$ cat config.mk
export PLATFORM = asap7
export DESIGN_NAME = lc3b_mem_arbiter
export DESIGN_NICKNAME = d
export VERILOG_FILES = /design/src/rtl/lc3b_mem_arbiter.sv
export SDC_FILE = /design/constraint.sdc
export NUM_CORES = 1
export LEC_CHECK = 0
export BUFFER_PORTS_ARGS = -buffer_cell BUFx2_ASAP7_75t_R
export CAP_MARGIN = 10
export CORE_MARGIN = 1.2
export CORE_UTILIZATION = 29
export CORNER = TC
export DETAILED_ROUTE_END_ITERATION = 10
export PLACE_DENSITY = 0.78
export SETUP_SLACK_MARGIN = 10.0
export SYNTH_ARGS = -nofsm -noshare
export SYNTH_HDL_FRONTEND = slang
export SYNTH_SLANG_ARGS = --single-unit
$ cat constraint.sdc
# times in ps, capacitances in fF
create_clock -name clk -period 230 [get_ports clk]
set_input_delay 34.5 -clock clk [delete_from_list [all_inputs] [get_ports clk]]
set_output_delay 34.5 -clock clk [all_outputs]
set_load 0.5 [all_outputs]
$ cat src/rtl/lc3b_mem_arbiter.sv
// Single-port memory arbiter sharing one memory port between IF (read-only) and MEM (read/write).
// Define LC3B_ARB_ROUND_ROBIN_EN for round-robin on contention; otherwise data always wins.
module lc3b_mem_arbiter #(
  parameter int DATA_W = 16
) (
  input  logic              clk,
  input  logic              rst_n,
  input  logic              if_read,
  input  logic [DATA_W-1:0] if_address,
  output logic [DATA_W-1:0] if_rdata,
  output logic              if_resp,
  input  logic              d_read,
  input  logic              d_write,
  input  logic [1:0]        d_byte_enable,
  input  logic [DATA_W-1:0] d_address,
  input  logic [DATA_W-1:0] d_wdata,
  output logic [DATA_W-1:0] d_rdata,
  output logic              d_resp,
  output logic              mem_read,
  output logic              mem_write,
  output logic [1:0]        mem_byte_enable,
  output logic [DATA_W-1:0] mem_address,
  output logic [DATA_W-1:0] mem_wdata,
  input  logic [DATA_W-1:0] mem_rdata,
  input  logic              mem_resp,
  output logic              busy
);

  localparam logic [1:0] S_IDLE  = 2'b00;
  localparam logic [1:0] S_FETCH = 2'b01;
  localparam logic [1:0] S_DATA  = 2'b10;

  logic [1:0] state_q, state_d;
  logic       last_grant_q, last_grant_d;
  logic       if_req, d_req;

  assign if_req = if_read;
  assign d_req  = d_read | d_write;

  always_comb begin
    state_d      = state_q;
    last_grant_d = last_grant_q;
    case (state_q)
      S_IDLE: begin
        if (if_req && d_req) begin
`ifdef LC3B_ARB_ROUND_ROBIN_EN
          state_d = last_grant_q ? S_FETCH : S_DATA;
`else
          state_d = S_DATA;
`endif
        end else if (d_req) begin
          state_d = S_DATA;
        end else if (if_req) begin
          state_d = S_FETCH;
        end
      end
      S_FETCH: begin
        if (mem_resp) begin
          state_d      = S_IDLE;
          last_grant_d = 1'b0;
        end else if (!if_req) begin
          state_d = S_IDLE;
        end
      end
      S_DATA: begin
        if (mem_resp) begin
          state_d      = S_IDLE;
          last_grant_d = 1'b1;
        end else if (!d_req) begin
          state_d = S_IDLE;
        end
      end
      default: state_d = S_IDLE;
    endcase
  end

  always_ff @(posedge clk) begin
    if (!rst_n) begin
      state_q      <= S_IDLE;
      last_grant_q <= 1'b0;
    end else begin
      state_q      <= state_d;
      last_grant_q <= last_grant_d;
    end
  end

  // Address/data are passed through unregistered; requesters hold them stable while granted.
  always_comb begin
    mem_read        = 1'b0;
    mem_write       = 1'b0;
    mem_byte_enable = 2'b00;
    mem_address     = '0;
    mem_wdata       = '0;
    if_resp         = 1'b0;
    if_rdata        = '0;
    d_resp          = 1'b0;
    d_rdata         = '0;
    case (state_q)
      S_FETCH: begin
        mem_read        = if_read;
        mem_byte_enable = 2'b11;
        mem_address     = if_address;
        if_resp         = mem_resp;
        if_rdata        = mem_rdata;
      end
      S_DATA: begin
        mem_read        = d_read & ~d_write;
        mem_write       = d_write;
        mem_byte_enable = d_write ? d_byte_enable : 2'b11;
        mem_address     = d_address;
        mem_wdata       = d_wdata;
        d_resp          = mem_resp;
        d_rdata         = mem_rdata;
      end
      default: ;
    endcase
  end

  assign busy = (state_q != S_IDLE);

endmodule

# Word level (Yosys, flattened, before mapping)
# Cells that the tools add are included.
[op_classes] eq_ne=5 mux=18 bitwise=3 reduce_logical=4
[ops] cell="$mux 16" count=3
[ops] cell="$pmux 16 s2" count=1
[ops] cell="$mux 2" count=8
[ops] cell="$ne 3x3->1 const B" count=2
[ops] cell="$pmux 2 s3" count=1
[ops] cell="$ne 4x4->1 const B" count=1
[ops] cell="$pmux 2 s2" count=1
[ops] cell="$mux 1" count=3
[ops] cell="$reduce_and 3->1" count=1
[ops] cell="$eq 2x1->1 const B" count=1
[ops] cell="$eq 2x2->1 const B" count=1
[ops] cell="$logic_not 2->1" count=1
[ops] cell="$pmux 1 s2" count=1
[ops] cell="$reduce_bool 2->1" count=1
[ops] cell="$and 1x1->1" count=1
[ops] cell="$logic_and 1x1->1" count=1
[ops] cell="$not 1->1" count=1
[ops] cell="$or 1x1->1" count=1
[word_totals] reg_bits=2 input_bits=72 output_inout_bits=71 elab_cells=31

# Logic depth before layout (Yosys ltp)
# Gate-level depths: netlist of run 1.
[depth] ltp_word=4 ltp_mapped=4 depth_no_buf=3

# Worst setup path before layout of run 1
# OpenSTA, ideal clock, no wires.
[synth_path] path_type="reg-to-output" startpoint="reg state_q[0]" endpoint="out mem_address[10]" arrival_time_ps=166.0 t_required_ps=195.5 setup_slack_ps=29.5 stages_incl_launch_ff=5 n_path_buf=1 path_cell_list="DFFHQNx1 > INVx4 > AND2x4 > BUFx6f > AO22x2"
[synth_via] elab_chain_len=2 word_cells_on_any_way=3 cone_classes="eq/ne (2); mux (1)"
[synth_lines] element="start: declaration" line="33" source="logic [1:0] state_q, state_d;"
[synth_lines] element="start signal: assignment" line="82" source="state_q <= state_d;"
[synth_lines] element="$eq 2x2->1 / $eq 2x1->1 (equally long branches)"
[synth_lines] element="$pmux 16 s2 (*)" line="98" source="case (state_q)"
[synth_lines] element="end: declaration" line="22" source="output logic [DATA_W-1:0] mem_address,"
# Mark *: on every way between the ends. The rest lies on a longest branch, timed or not.

# Final worst setup path of run 1
[layout_path] startpoint="reg state_q[1]" endpoint="out mem_address[13]"
# The elaborated chain is that of the path after synthesis.

==> impl_results.md, run 1 <==
- DR DRC count: 0
- Worst-skew pair later-pin latency: 33 ps
- Largest stage delay, worst path: between 70 and 80 ps
- Setup violators final: 50
- Final core utilization: between 70% and 80%
- Vias in the first global route: about 1500
- Largest register FFs: 2
- Worst Path Arrival: ~200 ps
- Max FO, Critical Path: 4
- RSZ-0062 raised after global routing: true
- Vias per inst: 5.99
- CP max stage cell: DFFHQNx2
- Drt pass-1 iters: 2
- LEAKAGE: between 20 and 30 nW
- Pwr Density: slightly above 5000 nW/µm²
- M2 wire length: ~190 µm
- GPL Wtd Cong: between 0.5 and 0.6
- Mapped Area: slightly above 10 µm²
- Synthesized area per cell: roughly 0.10 µm²
- Final Net Count: between 300 and 400
- Flop and latch count out of synthesis: 2
- Yosys cell types: 18
- M4 Wirelength: about 110 µm
- Post-synthesis sequential area ratio: under 10%
- FMAX: 4260 MHz
- Top post-synthesis cells by count: 51 x AND3x1, 10 x AO22x2, 6 x AO22x1
- Worst endpoint required time: about 200 ps
- Cell taking the most area after synthesis: AND3x1
- DR vias: around 1700
- Core area: 33.1 µm²
- Setup ws final: -4.84 ps
- DR WL M3: 233 µm
- Proportion of layout cells with a drive suffix above 1: roughly 74%
- Max-cap violations: 0
- Most used standard cell by instance count after synthesis: AND3x1
- Failing checks: setup timing
- Slew HR: roughly 87%
- DIE HEIGHT: slightly above 8 µm
- Worst path bufs/invs: 2
- Cells after DPL: 278
- Largest Register: state_q
- Max IR drop VDD: ~3300 µV
- Tmin final: between 200 and 250 ps
- Status: complete, but fails checks
- Remaining antenna violation count: 0
- Setup total negative slack: -96.5 ps
- Die width: approximately 8.3 µm
- Critical path, cell by cell: BUFx6f, AND2x2, AO22x2, BUFx2
- Gate Count Post-Synth: between 90 and 100
- Worst Tran Pin Value: ~41 ps
- Tot GR Track Use: 9.27%
- Critical path class: flip-flop to primary output
- H-tree Lvls: 1
- Syn nets: around 170
- Yosys Warn Count: 1
- Final wirelength: between 500 and 600 µm
- Largest delay share family, worst path: flip-flops
- Critical Path End Type: primary output
- Biggest regs: state_q: 2 flops
- Antenna Cells: 0
- Slew Limit Fails: 0
- Area Growth Syn to Fin: 133%
- Row Count: 21
- Asr flop ratio synth: 0%
- Hold Crit Class: input port to flip-flop
- Synth area leaders: AND3x1 44%, AO22x2 14%, AO22x1 7.7%, DFFHQNx1 5.7%, BUFx3 4.3%
- Initial Util: between 30% and 40%
- IO Port Bufs: ~140
- Die area: a little under 70 µm²
- Final Skew: 1.08 ps
- Yosys top cell area share: between 40% and 50%
- CTS clk-pin slew, worst paths: 7 ps
- CTS Buffer Depth: 2
- Largest net degree at the start of global routing: 23
- Part of the cycle the worst path needs: 102%
- CTS root buffer: BUFx2
- First-pass GRT wire length: ~790 µm
- Main synth FF type: DFFHQNx1
- CP Launch Type: flip-flop
- Remaining Overflow, GRT: 0
- Hold Slack: 25.9 ps
- Wirelength per Cell: between 2 and 2.5 µm
- HPWL Detailed: around 480 µm
- # IOs: approximately 140
- CTS tree: done
- Initial DRC count: 8
- Clock sinks: 2
- CTS Buf Count: 3
- Hold Vio Cnt, Final: 0
- Cell Count, Final, Fillers Out: between 200 and 300
final cells by class:
type,instances,area [µm²]
Sequential cell,2,0.612
Multi-Input combinational cell,83,8.53
Clock buffer,3,0.219
Tap cell,42,1.22
Timing Repair Buffer,153,12.8
Fill cell,210,9.35
Inverter,5,0.335
path summary, 6_finish.rpt:
check,from,end,slack (ps),depth (start not counted)
max reg2reg,state_q[1]$_SDFFE_PN0P_,state_q[0]$_SDFFE_PN0P_,44,4
min,rst_n,state_q[0]$_SDFFE_PN0P_,26,2
min reg2reg,state_q[0]$_SDFFE_PN0P_,state_q[1]$_SDFFE_PN0P_,121,3
max,state_q[1]$_SDFFE_PN0P_,mem_address[13],-5,4
power breakdown:
group	leakage (nW)	total (W)	switching, W	internal [W]
Clock	0.205	0.0000184	0.00000546	0.0000130
Combinational	26.8	0.0000921	0.0000321	0.0000599
Sequential	0.555	0.0000123	0.00000102	0.0000113
Total	27.5	0.000123	0.0000386	0.0000842
per-stage QoR:
| stage | worst slack [ps] | cell area (µm²) | power (W) |
|---|---|---|---|
| CTS | -3.05 | 22.9 | 0.000117 |
| detailed placement | 15.9 | 21.2 | 0.0000910 |
| floorplan | 29.5 | 10.2 | 0.0000465 |
| global placement | 18.0 | 21.2 | 0.0000908 |
| global route | -12.1 | 23.7 | 0.000129 |
| finish | -4.84 | 23.7 | 0.000123 |
kinds of logic after synthesis:
group | count (synthesis) | synth area share (%)
AO/OA/AOI/OAI | 22 | 28.8
buffers and inverters | 17 | 14.1
flip-flops | 2 | 5.74
AND/OR/NAND/NOR | 58 | 51.4
metal layers:
metal | vias up | part of all wire (%) | track usage, %
M7 | - | 0 | 0
M6 | 0 | 0 | 0
M5 | 2 | 8.9 | 4.83
M4 | 64 | 18 | 7.01
M3 | 190 | 40 | 16.4
M2 | 791 | 33 | 17.8
M1 | 677 | - | -
cell usage in the layout, fill, tap and decap left out, drive strengths merged:
cell type  count
BUF          156
AND3          51
AO22          16
AND2           5
INV            5
OA211          3
OR2            2
AO32           2
AND4           2
DFFHQN         2
NAND2          1
OA21           1
timing repair:
action,in CTS,in global routing
endpoints found under the setup margin,71,71
resized for setup,43,34
hold buffers,0,0
cloned,2,1
pin swaps,17,10
setup buffers,4,0
No activity file was read; power rests on OpenSTA's default activity.
==> inputs of run 2 (changes only) <==
==> constraint.sdc (replaced) <==
# times in ps, capacitances in fF
create_clock -name clk -period 230 [get_ports clk]
set_input_delay 11.5 -clock clk [delete_from_list [all_inputs] [get_ports clk]]
set_output_delay 11.5 -clock clk [all_outputs]
set_load 0.5 [all_outputs]
==> run 2 against run 1 <==
Effect of this change: the run now ends clean; setup slack better by 14 ps; largest cell class unchanged; utilization is 4.3 points lower; critical path depth stayed put; total power is 7.6% lower; routed wire length is 2.7% lower; clock power hardly changed; non-clock buffer count is 1 higher; combinational power is 10% lower; critical endpoint is now mem_byte_enable[1]; sequential power hardly changed.
==> impl_results.md, run 2 (synthesis results as in run 1) <==
- Status: complete, no violations (was complete, but fails checks)
- First-pass GRT wire length: 812 µm (was 794 µm)
- Final core utilization: 67.4% (was 71.7%)
- Fill count: 205 (was 210)
- Pwr Density: 5090 nW/µm² (was 5180 nW/µm²)
- Vias in the first global route: 1595 (was 1545)
- FMAX: 4540 MHz (was 4260 MHz)
- Reg area: 0.598 µm² (was 0.612 µm²)
- Part of the cycle the worst path needs: 95.8% (was 102%)
- Largest net degree at the start of global routing: 28 (was 23)
- Initial Util: 30.7% (unchanged)
- CTS root buffer: BUFx2 (unchanged)
- Final Skew: 1.12 ps (was 1.08 ps)
- CP max stage cell: DFFHQNx2 (unchanged)
- Antenna Cells: 0 (unchanged)
- RSZ-0062 raised after global routing: true (unchanged)
- Die area: 69.2 µm² (unchanged)
- Most common cell after layout, fill and taps aside: BUFx2 (unchanged)
- Die width: 8.32 µm (unchanged)
- Hold Vio Cnt, Final: 0 (unchanged)
- H-tree Lvls: 1 (unchanged)
- Tot Pwr: 0.000114 W (was 0.000123 W)
- Wirelength per Cell: 1.98 µm (was 2.03 µm)
- Critical path class: flip-flop to primary output (unchanged)
- Drt pass-1 iters: 2 (unchanged)
- Worst Path Arrival: 209 ps (was 200 ps)
- Initial DRC count: 14 (was 8)
- Reg2Reg Depth: 4 (unchanged)
- Final wirelength: 569 µm (was 585 µm)
- Tot GR Track Use: 9.36% (was 9.27%)
- CTS Buf Count: 3 (unchanged)
- Area Growth Syn to Fin: 119% (was 133%)
- Setup ws final: 9.55 ps (was -4.84 ps)
- IO Port Bufs: 142 (unchanged)
- Multi-input logic area: 8.30 µm² (was 8.53 µm²)
- Tmin final: 220 ps (was 235 ps)
- HPWL Detailed: 475 µm (was 482 µm)
- Slew Limit Fails: 0 (unchanged)
- Largest stage delay, worst path: 74 ps (was 72 ps)
- DIE HEIGHT: 8.32 µm (unchanged)
- Remaining Overflow, GRT: 0 (unchanged)
- CTS Buffer Depth: 2 (unchanged)
- Hold Crit Class: input port to flip-flop (unchanged)
- Max IR drop VDD: 3000 µV (was 3340 µV)
- Final Net Count: 319 (was 320)
- Critical Path End Type: primary output (unchanged)
- Largest delay share family, worst path: flip-flops (unchanged)
- Worst endpoint required time: 219 ps (was 196 ps)
- Worst slack, placed: 30.1 ps (was 15.9 ps)
- Vias per inst: 5.96 (was 5.99)
- # IOs: 143 (unchanged)
- Worst-skew pair later-pin latency: 33 ps (about the same)
- Critical path, cell by cell: BUFx6f, OA211x2, OR2x2, BUFx2 (was BUFx6f, AND2x2, AO22x2, BUFx2)
- Biggest regs: state_q: 2 flops (unchanged)
- Final instance area: 22.3 µm² (was 23.7 µm²)
- Worst Tran Pin Value: 49.9 ps (was 41.2 ps)
- Most frequent cells in the layout: 145 x BUFx2, 51 x AND3x1, 10 x AO22x2 (was 91 x BUFx2, 56 x BUFx3, 51 x AND3x1)
- DR DRC count: 0 (unchanged)
- Setup violators final: 0 (was 50)
- Remaining antenna violation count: 0 (unchanged)
- GPL Wtd Cong: 0.546 (was 0.559)
- LEAKAGE: 23.2 nW (was 27.5 nW)
- Proportion of layout cells with a drive suffix above 1: 73.1% (was 73.6%)
- Hold buffer count at cts: 0 (unchanged)
- Placed Area: 21.0 µm² (was 21.2 µm²)
- Setup total negative slack: 0 ps (was -96.5 ps)
- Row Count: 21 (unchanged)
- Crit path depth: 4 (unchanged)
- CP Launch Type: flip-flop (unchanged)
- Hold depth: 2 (unchanged)
- Max-cap violations: 0 (unchanged)
- Largest Register: state_q (unchanged)
- CTS clk-pin slew, worst paths: 7 ps (about the same)
- Largest register FFs: 2 (unchanged)
- Worst path bufs/invs: 2 (unchanged)
- Core area: 33.1 µm² (unchanged)
- DR vias: 1710 (was 1724)
- Clock sinks: 2 (unchanged)
- CTS tree: done (unchanged)
- Max FO, Critical Path: 4 (unchanged)
- Slew HR: 84.4% (was 87.1%)
[run 2: cell count changes in the layout (fill, tap and decap cells not counted)]
cell / delta
BUFx4f: -1
INVx6: -1
BUFx2: +54
AND2x4: -1
BUFx6f: -1
AND2x2: -1
DFFHQNx1: +1
INVx3: +1
BUFx3: -49
BUFx12f: -2
DFFHQNx2: -1
[run 2: path summary, 6_finish.rpt]
path,startpoint,to,slack [ps]
hold / removal,rst_n,state_q[0]$_SDFFE_PN0P_,3
hold reg to reg,state_q[1]$_SDFFE_PN0P_,state_q[1]$_SDFFE_PN0P_,130
setup / recovery,state_q[0]$_SDFFE_PN0P_,mem_byte_enable[1],10
setup reg to reg,state_q[1]$_SDFFE_PN0P_,state_q[0]$_SDFFE_PN0P_,32
[run 2: layer usage]
| metal | global-route usage, % | share of wire [%] | vias up | wire length (µm) |
|---|---|---|---|---|
| M7 | 0 | 0 | - | 0 |
| M6 | 0 | 0 | 0 | 0 |
| M5 | 5.21 | 9.3 | 0 | 53 |
| M4 | 6.23 | 18 | 61 | 101 |
| M3 | 16.1 | 39 | 177 | 224 |
| M2 | 19.0 | 33 | 799 | 189 |
| M1 | - | - | 673 | - |
[run 2: area by class of cell]
type,instances,area share [%]
sequential,2,2.68
tap,42,5.49
clock buffer,3,0.981
timing repair buffer,154,52.3
inverter,5,1.31
multi-input combinational,81,37.2
[run 2: repair_timing]
action	in CTS	in global routing
cloned	2	0
setup buffers	5	2
hold endpoints to repair	0	0
pin swaps	0	0
gates resized for setup	4	4
setup endpoints to repair	46	58
[run 2: power breakdown]
part	switching, W	internal (W)
Sequential	0.000000959	0.0000112
Clock	0.00000557	0.0000130
Combinational	0.0000305	0.0000524
[run 2: per-stage QoR]
step	hold WS, ps	instances
global route	3.57	287
finish	3.46	287
floorplan	18.5	99
global placement	39.2	275
detailed placement	39.4	275
CTS	4.37	285
==> inputs of run 3 (changes only) <==
--- a/config.mk
+++ b/config.mk
@@ -6,7 +6,6 @@
 export NUM_CORES = 1
 export LEC_CHECK = 0
 export BUFFER_PORTS_ARGS = -buffer_cell BUFx2_ASAP7_75t_R
-export CAP_MARGIN = 10
 export CORE_MARGIN = 1.2
 export CORE_UTILIZATION = 29
 export CORNER = TC
==> constraint.sdc (replaced) <==
# times in ps, capacitances in fF
create_clock -name clk -period 230 [get_ports clk]
set_input_delay 46 -clock clk [delete_from_list [all_inputs] [get_ports clk]]
set_output_delay 46 -clock clk [all_outputs]
set_load 0.5 [all_outputs]
==> run 3 against run 2 <==
Effect of this change: the run now ends with setup timing unresolved; hold slack improved by 34 ps; sequential share of layout area fell by 0.16 points; combinational power rose by 9.9%; via count rose by 2.2%; register-to-register slack improved by 9.6 ps; utilization rose by 4.3 points; first-iteration DRC count rose to 3.9 times the previous value; highest routed layer unchanged.
==> impl_results.md, run 3 (synthesis results as in run 1) <==
- Status: complete, but fails checks (was complete, no violations)
- Failing checks: setup timing
- Pwr Density: 5120 nW/µm² (was 5090 nW/µm²)
- Setup violators final: 70 (was 0)
- First-pass GRT wire length: 800 µm (was 812 µm)
- Hold depth: 2 (unchanged)
- Final instance area: 23.7 µm² (was 22.3 µm²)
- CTS tree: done (unchanged)
- Clock sinks: 2 (unchanged)
- Max FO, Critical Path: 10 (was 4)
- # IOs: 143 (unchanged)
- Wirelength per Cell: 2.05 µm (was 1.98 µm)
- Critical path class: flip-flop to primary output (unchanged)
- Initial Util: 30.7% (unchanged)
- Largest register FFs: 2 (unchanged)
- Critical Path End Type: primary output (unchanged)
- R2R Path End: state_q[0]$_SDFFE_PN0P_ (unchanged)
- GPL Wtd Cong: 0.540 (was 0.546)
- Tmin final: 250 ps (was 220 ps)
- Most frequent cells in the layout: 111 x BUFx2, 51 x AND3x1, 40 x BUFx3 (was 145 x BUFx2, 51 x AND3x1, 10 x AO22x2)
- Placed Area: 21.3 µm² (was 21.0 µm²)
- Part of the cycle the worst path needs: 109% (was 95.8%)
- Proportion of layout cells with a drive suffix above 1: 74.8% (was 73.1%)
- Most common cell after layout, fill and taps aside: BUFx2 (unchanged)
- RSZ-0062 raised after global routing: true (unchanged)
- Row Count: 21 (unchanged)
- Die width: 8.32 µm (unchanged)
- CP Launch Type: flip-flop (unchanged)
- Final wirelength: 599 µm (was 569 µm)
- Final Net Count: 324 (was 319)
- H-tree Lvls: 1 (unchanged)
- CTS root buffer: BUFx2 (unchanged)
- Area Growth Syn to Fin: 133% (was 119%)
- Remaining antenna violation count: 0 (unchanged)
- Antenna Cells: 0 (unchanged)
- Reg2Reg Depth: 5 (was 4)
- Hold Crit Class: input port to flip-flop (unchanged)
- CTS clk-pin slew, worst paths: 7 ps (about the same)
- Die area: 69.2 µm² (unchanged)
- Tot GR Track Use: 9.30% (was 9.36%)
- Setup ws final: -19.9 ps (was 9.55 ps)
- Worst endpoint required time: 184 ps (was 219 ps)
- Core area: 33.1 µm² (unchanged)
- Vias per inst: 5.99 (was 5.96)
- Biggest regs: state_q: 2 flops (unchanged)
- FMAX: 4000 MHz (was 4540 MHz)
- CTS Buffer Depth: 2 (unchanged)
- DR DRC count: 0 (unchanged)
- Slew Limit Fails: 0 (unchanged)
- Max IR drop VDD: 3400 µV (was 3000 µV)
- DR vias: 1748 (was 1710)
- Slew HR: 85.3% (was 84.4%)
- Largest Register: state_q (unchanged)
- Hold Vio Cnt, Final: 0 (unchanged)
- LEAKAGE: 27.1 nW (was 23.2 nW)
- Cell Count, Final, Fillers Out: 292 (was 287)
- DIE HEIGHT: 8.32 µm (unchanged)
- Worst Path Arrival: 204 ps (was 209 ps)
- Cells after DPL: 278 (was 275)
- FF-to-FF Start: state_q[0]$_SDFFE_PN0P_ (was state_q[1]$_SDFFE_PN0P_)
- Worst-skew pair later-pin latency: 32 ps (was 33 ps)
- Final Skew: 0.882 ps (was 1.12 ps)
- Largest net degree at the start of global routing: 23 (was 28)
- Worst Tran Pin Value: 47.1 ps (was 49.9 ps)
- IO Port Bufs: 142 (unchanged)
- Drt pass-1 iters: 3 (was 2)
- Initial DRC count: 54 (was 14)
- Endpoint, Worst Hold: state_q[0]$_SDFFE_PN0P_ (unchanged)
- Remaining Overflow, GRT: 0 (unchanged)
- HPWL Detailed: 479 µm (was 475 µm)
- Hold path start: rst_n (unchanged)
- Max-cap violations: 0 (unchanged)
- Vias in the first global route: 1599 (was 1595)
- CTS Buf Count: 3 (unchanged)
- FF-to-FF setup slack: 41 ps (was 32 ps)
## run 3: cell types whose count changed in the layout (fill, tap and decap cells not counted), sizes merged
cell / previous run / this run
AND2: 3 / 4
BUF: 157 / 161
## run 3: final cells by class
type	count	area, µm²
timing repair buffer	158	12.9
tap	42	1.22
multi-input combinational	82	8.47
fill	198	9.36
inverter	5	0.306
clock buffer	3	0.219
sequential	2	0.598
## run 3: power breakdown
| part | total [W] | leakage [nW] | switching [W] | internal (W) |
|---|---|---|---|---|
| registers | 0.0000120 | 0.503 | 0.000000826 | 0.0000112 |
| logic | 0.0000911 | 26.4 | 0.0000325 | 0.0000585 |
| clock network | 0.0000183 | 0.205 | 0.00000534 | 0.0000130 |
| total | 0.000121 | 27.1 | 0.0000387 | 0.0000827 |
## run 3: critical path: stages, from the launching register on
cell,delay [ps]
DFFHQNx2,64
BUFx6f,26
INVx5,10
AND2x4,25
AO32x1,27
BUFx3,17
## run 3: worst max path at each step
stage	startpoint	endpoint	slack (ps)	cells past startpoint
floorplan	state_q[0]$_SDFFE_PN0P_	mem_address[10]	18	4
global placement	state_q[0]$_SDFFE_PN0P_	mem_read	6	4
detailed placement	state_q[0]$_SDFFE_PN0P_	mem_read	5	4
CTS	state_q[1]$_SDFFE_PN0P_	mem_wdata[2]	-16	4
global route	state_q[0]$_SDFFE_PN0P_	mem_address[2]	-26	5
finish	state_q[0]$_SDFFE_PN0P_	mem_read	-20	5
## run 3: metal layers
layer / routed length (µm) / vias up / GRT usage (%)
M1: - / 684 / -
M2: 183 / 818 / 17.8
M3: 238 / 186 / 15.8
M4: 118 / 60 / 6.95
M5: 58 / 0 / 5.83
M6: 0 / 0 / 0
M7: 0 / - / 0
## run 3: stage by stage
| stage | total power (W) | worst slack [ps] | hold slack [ps] | TNS, ps | utilization (%) |
|---|---|---|---|---|---|
| 4_1_cts | 0.000116 | -16.2 | 36.9 | -891 | 68.4 |
| 3_3_place_gp | 0.0000912 | 6.19 | 73.0 | 0 | 64.5 |
| 5_1_grt | 0.000127 | -26.4 | 38.1 | -1429 | 71.7 |
| 3_5_place_dp | 0.0000913 | 5.31 | 73.2 | 0 | 64.5 |
| 6_report | 0.000121 | -19.9 | 37.5 | -984 | 71.7 |
| 2_1_floorplan | 0.0000465 | 18.0 | 53.0 | 0 | - |
## run 3: timing repair
| item | 4_1_cts | 5_1_grt |
|---|---|---|
| hold buffers | 0 | 0 |
| gates cloned | 1 | 3 |
| pin swaps | 8 | 7 |
| setup buffers | 4 | 3 |
| endpoints found under the setup margin | 71 | 71 |
| gates resized for setup | 31 | 24 |
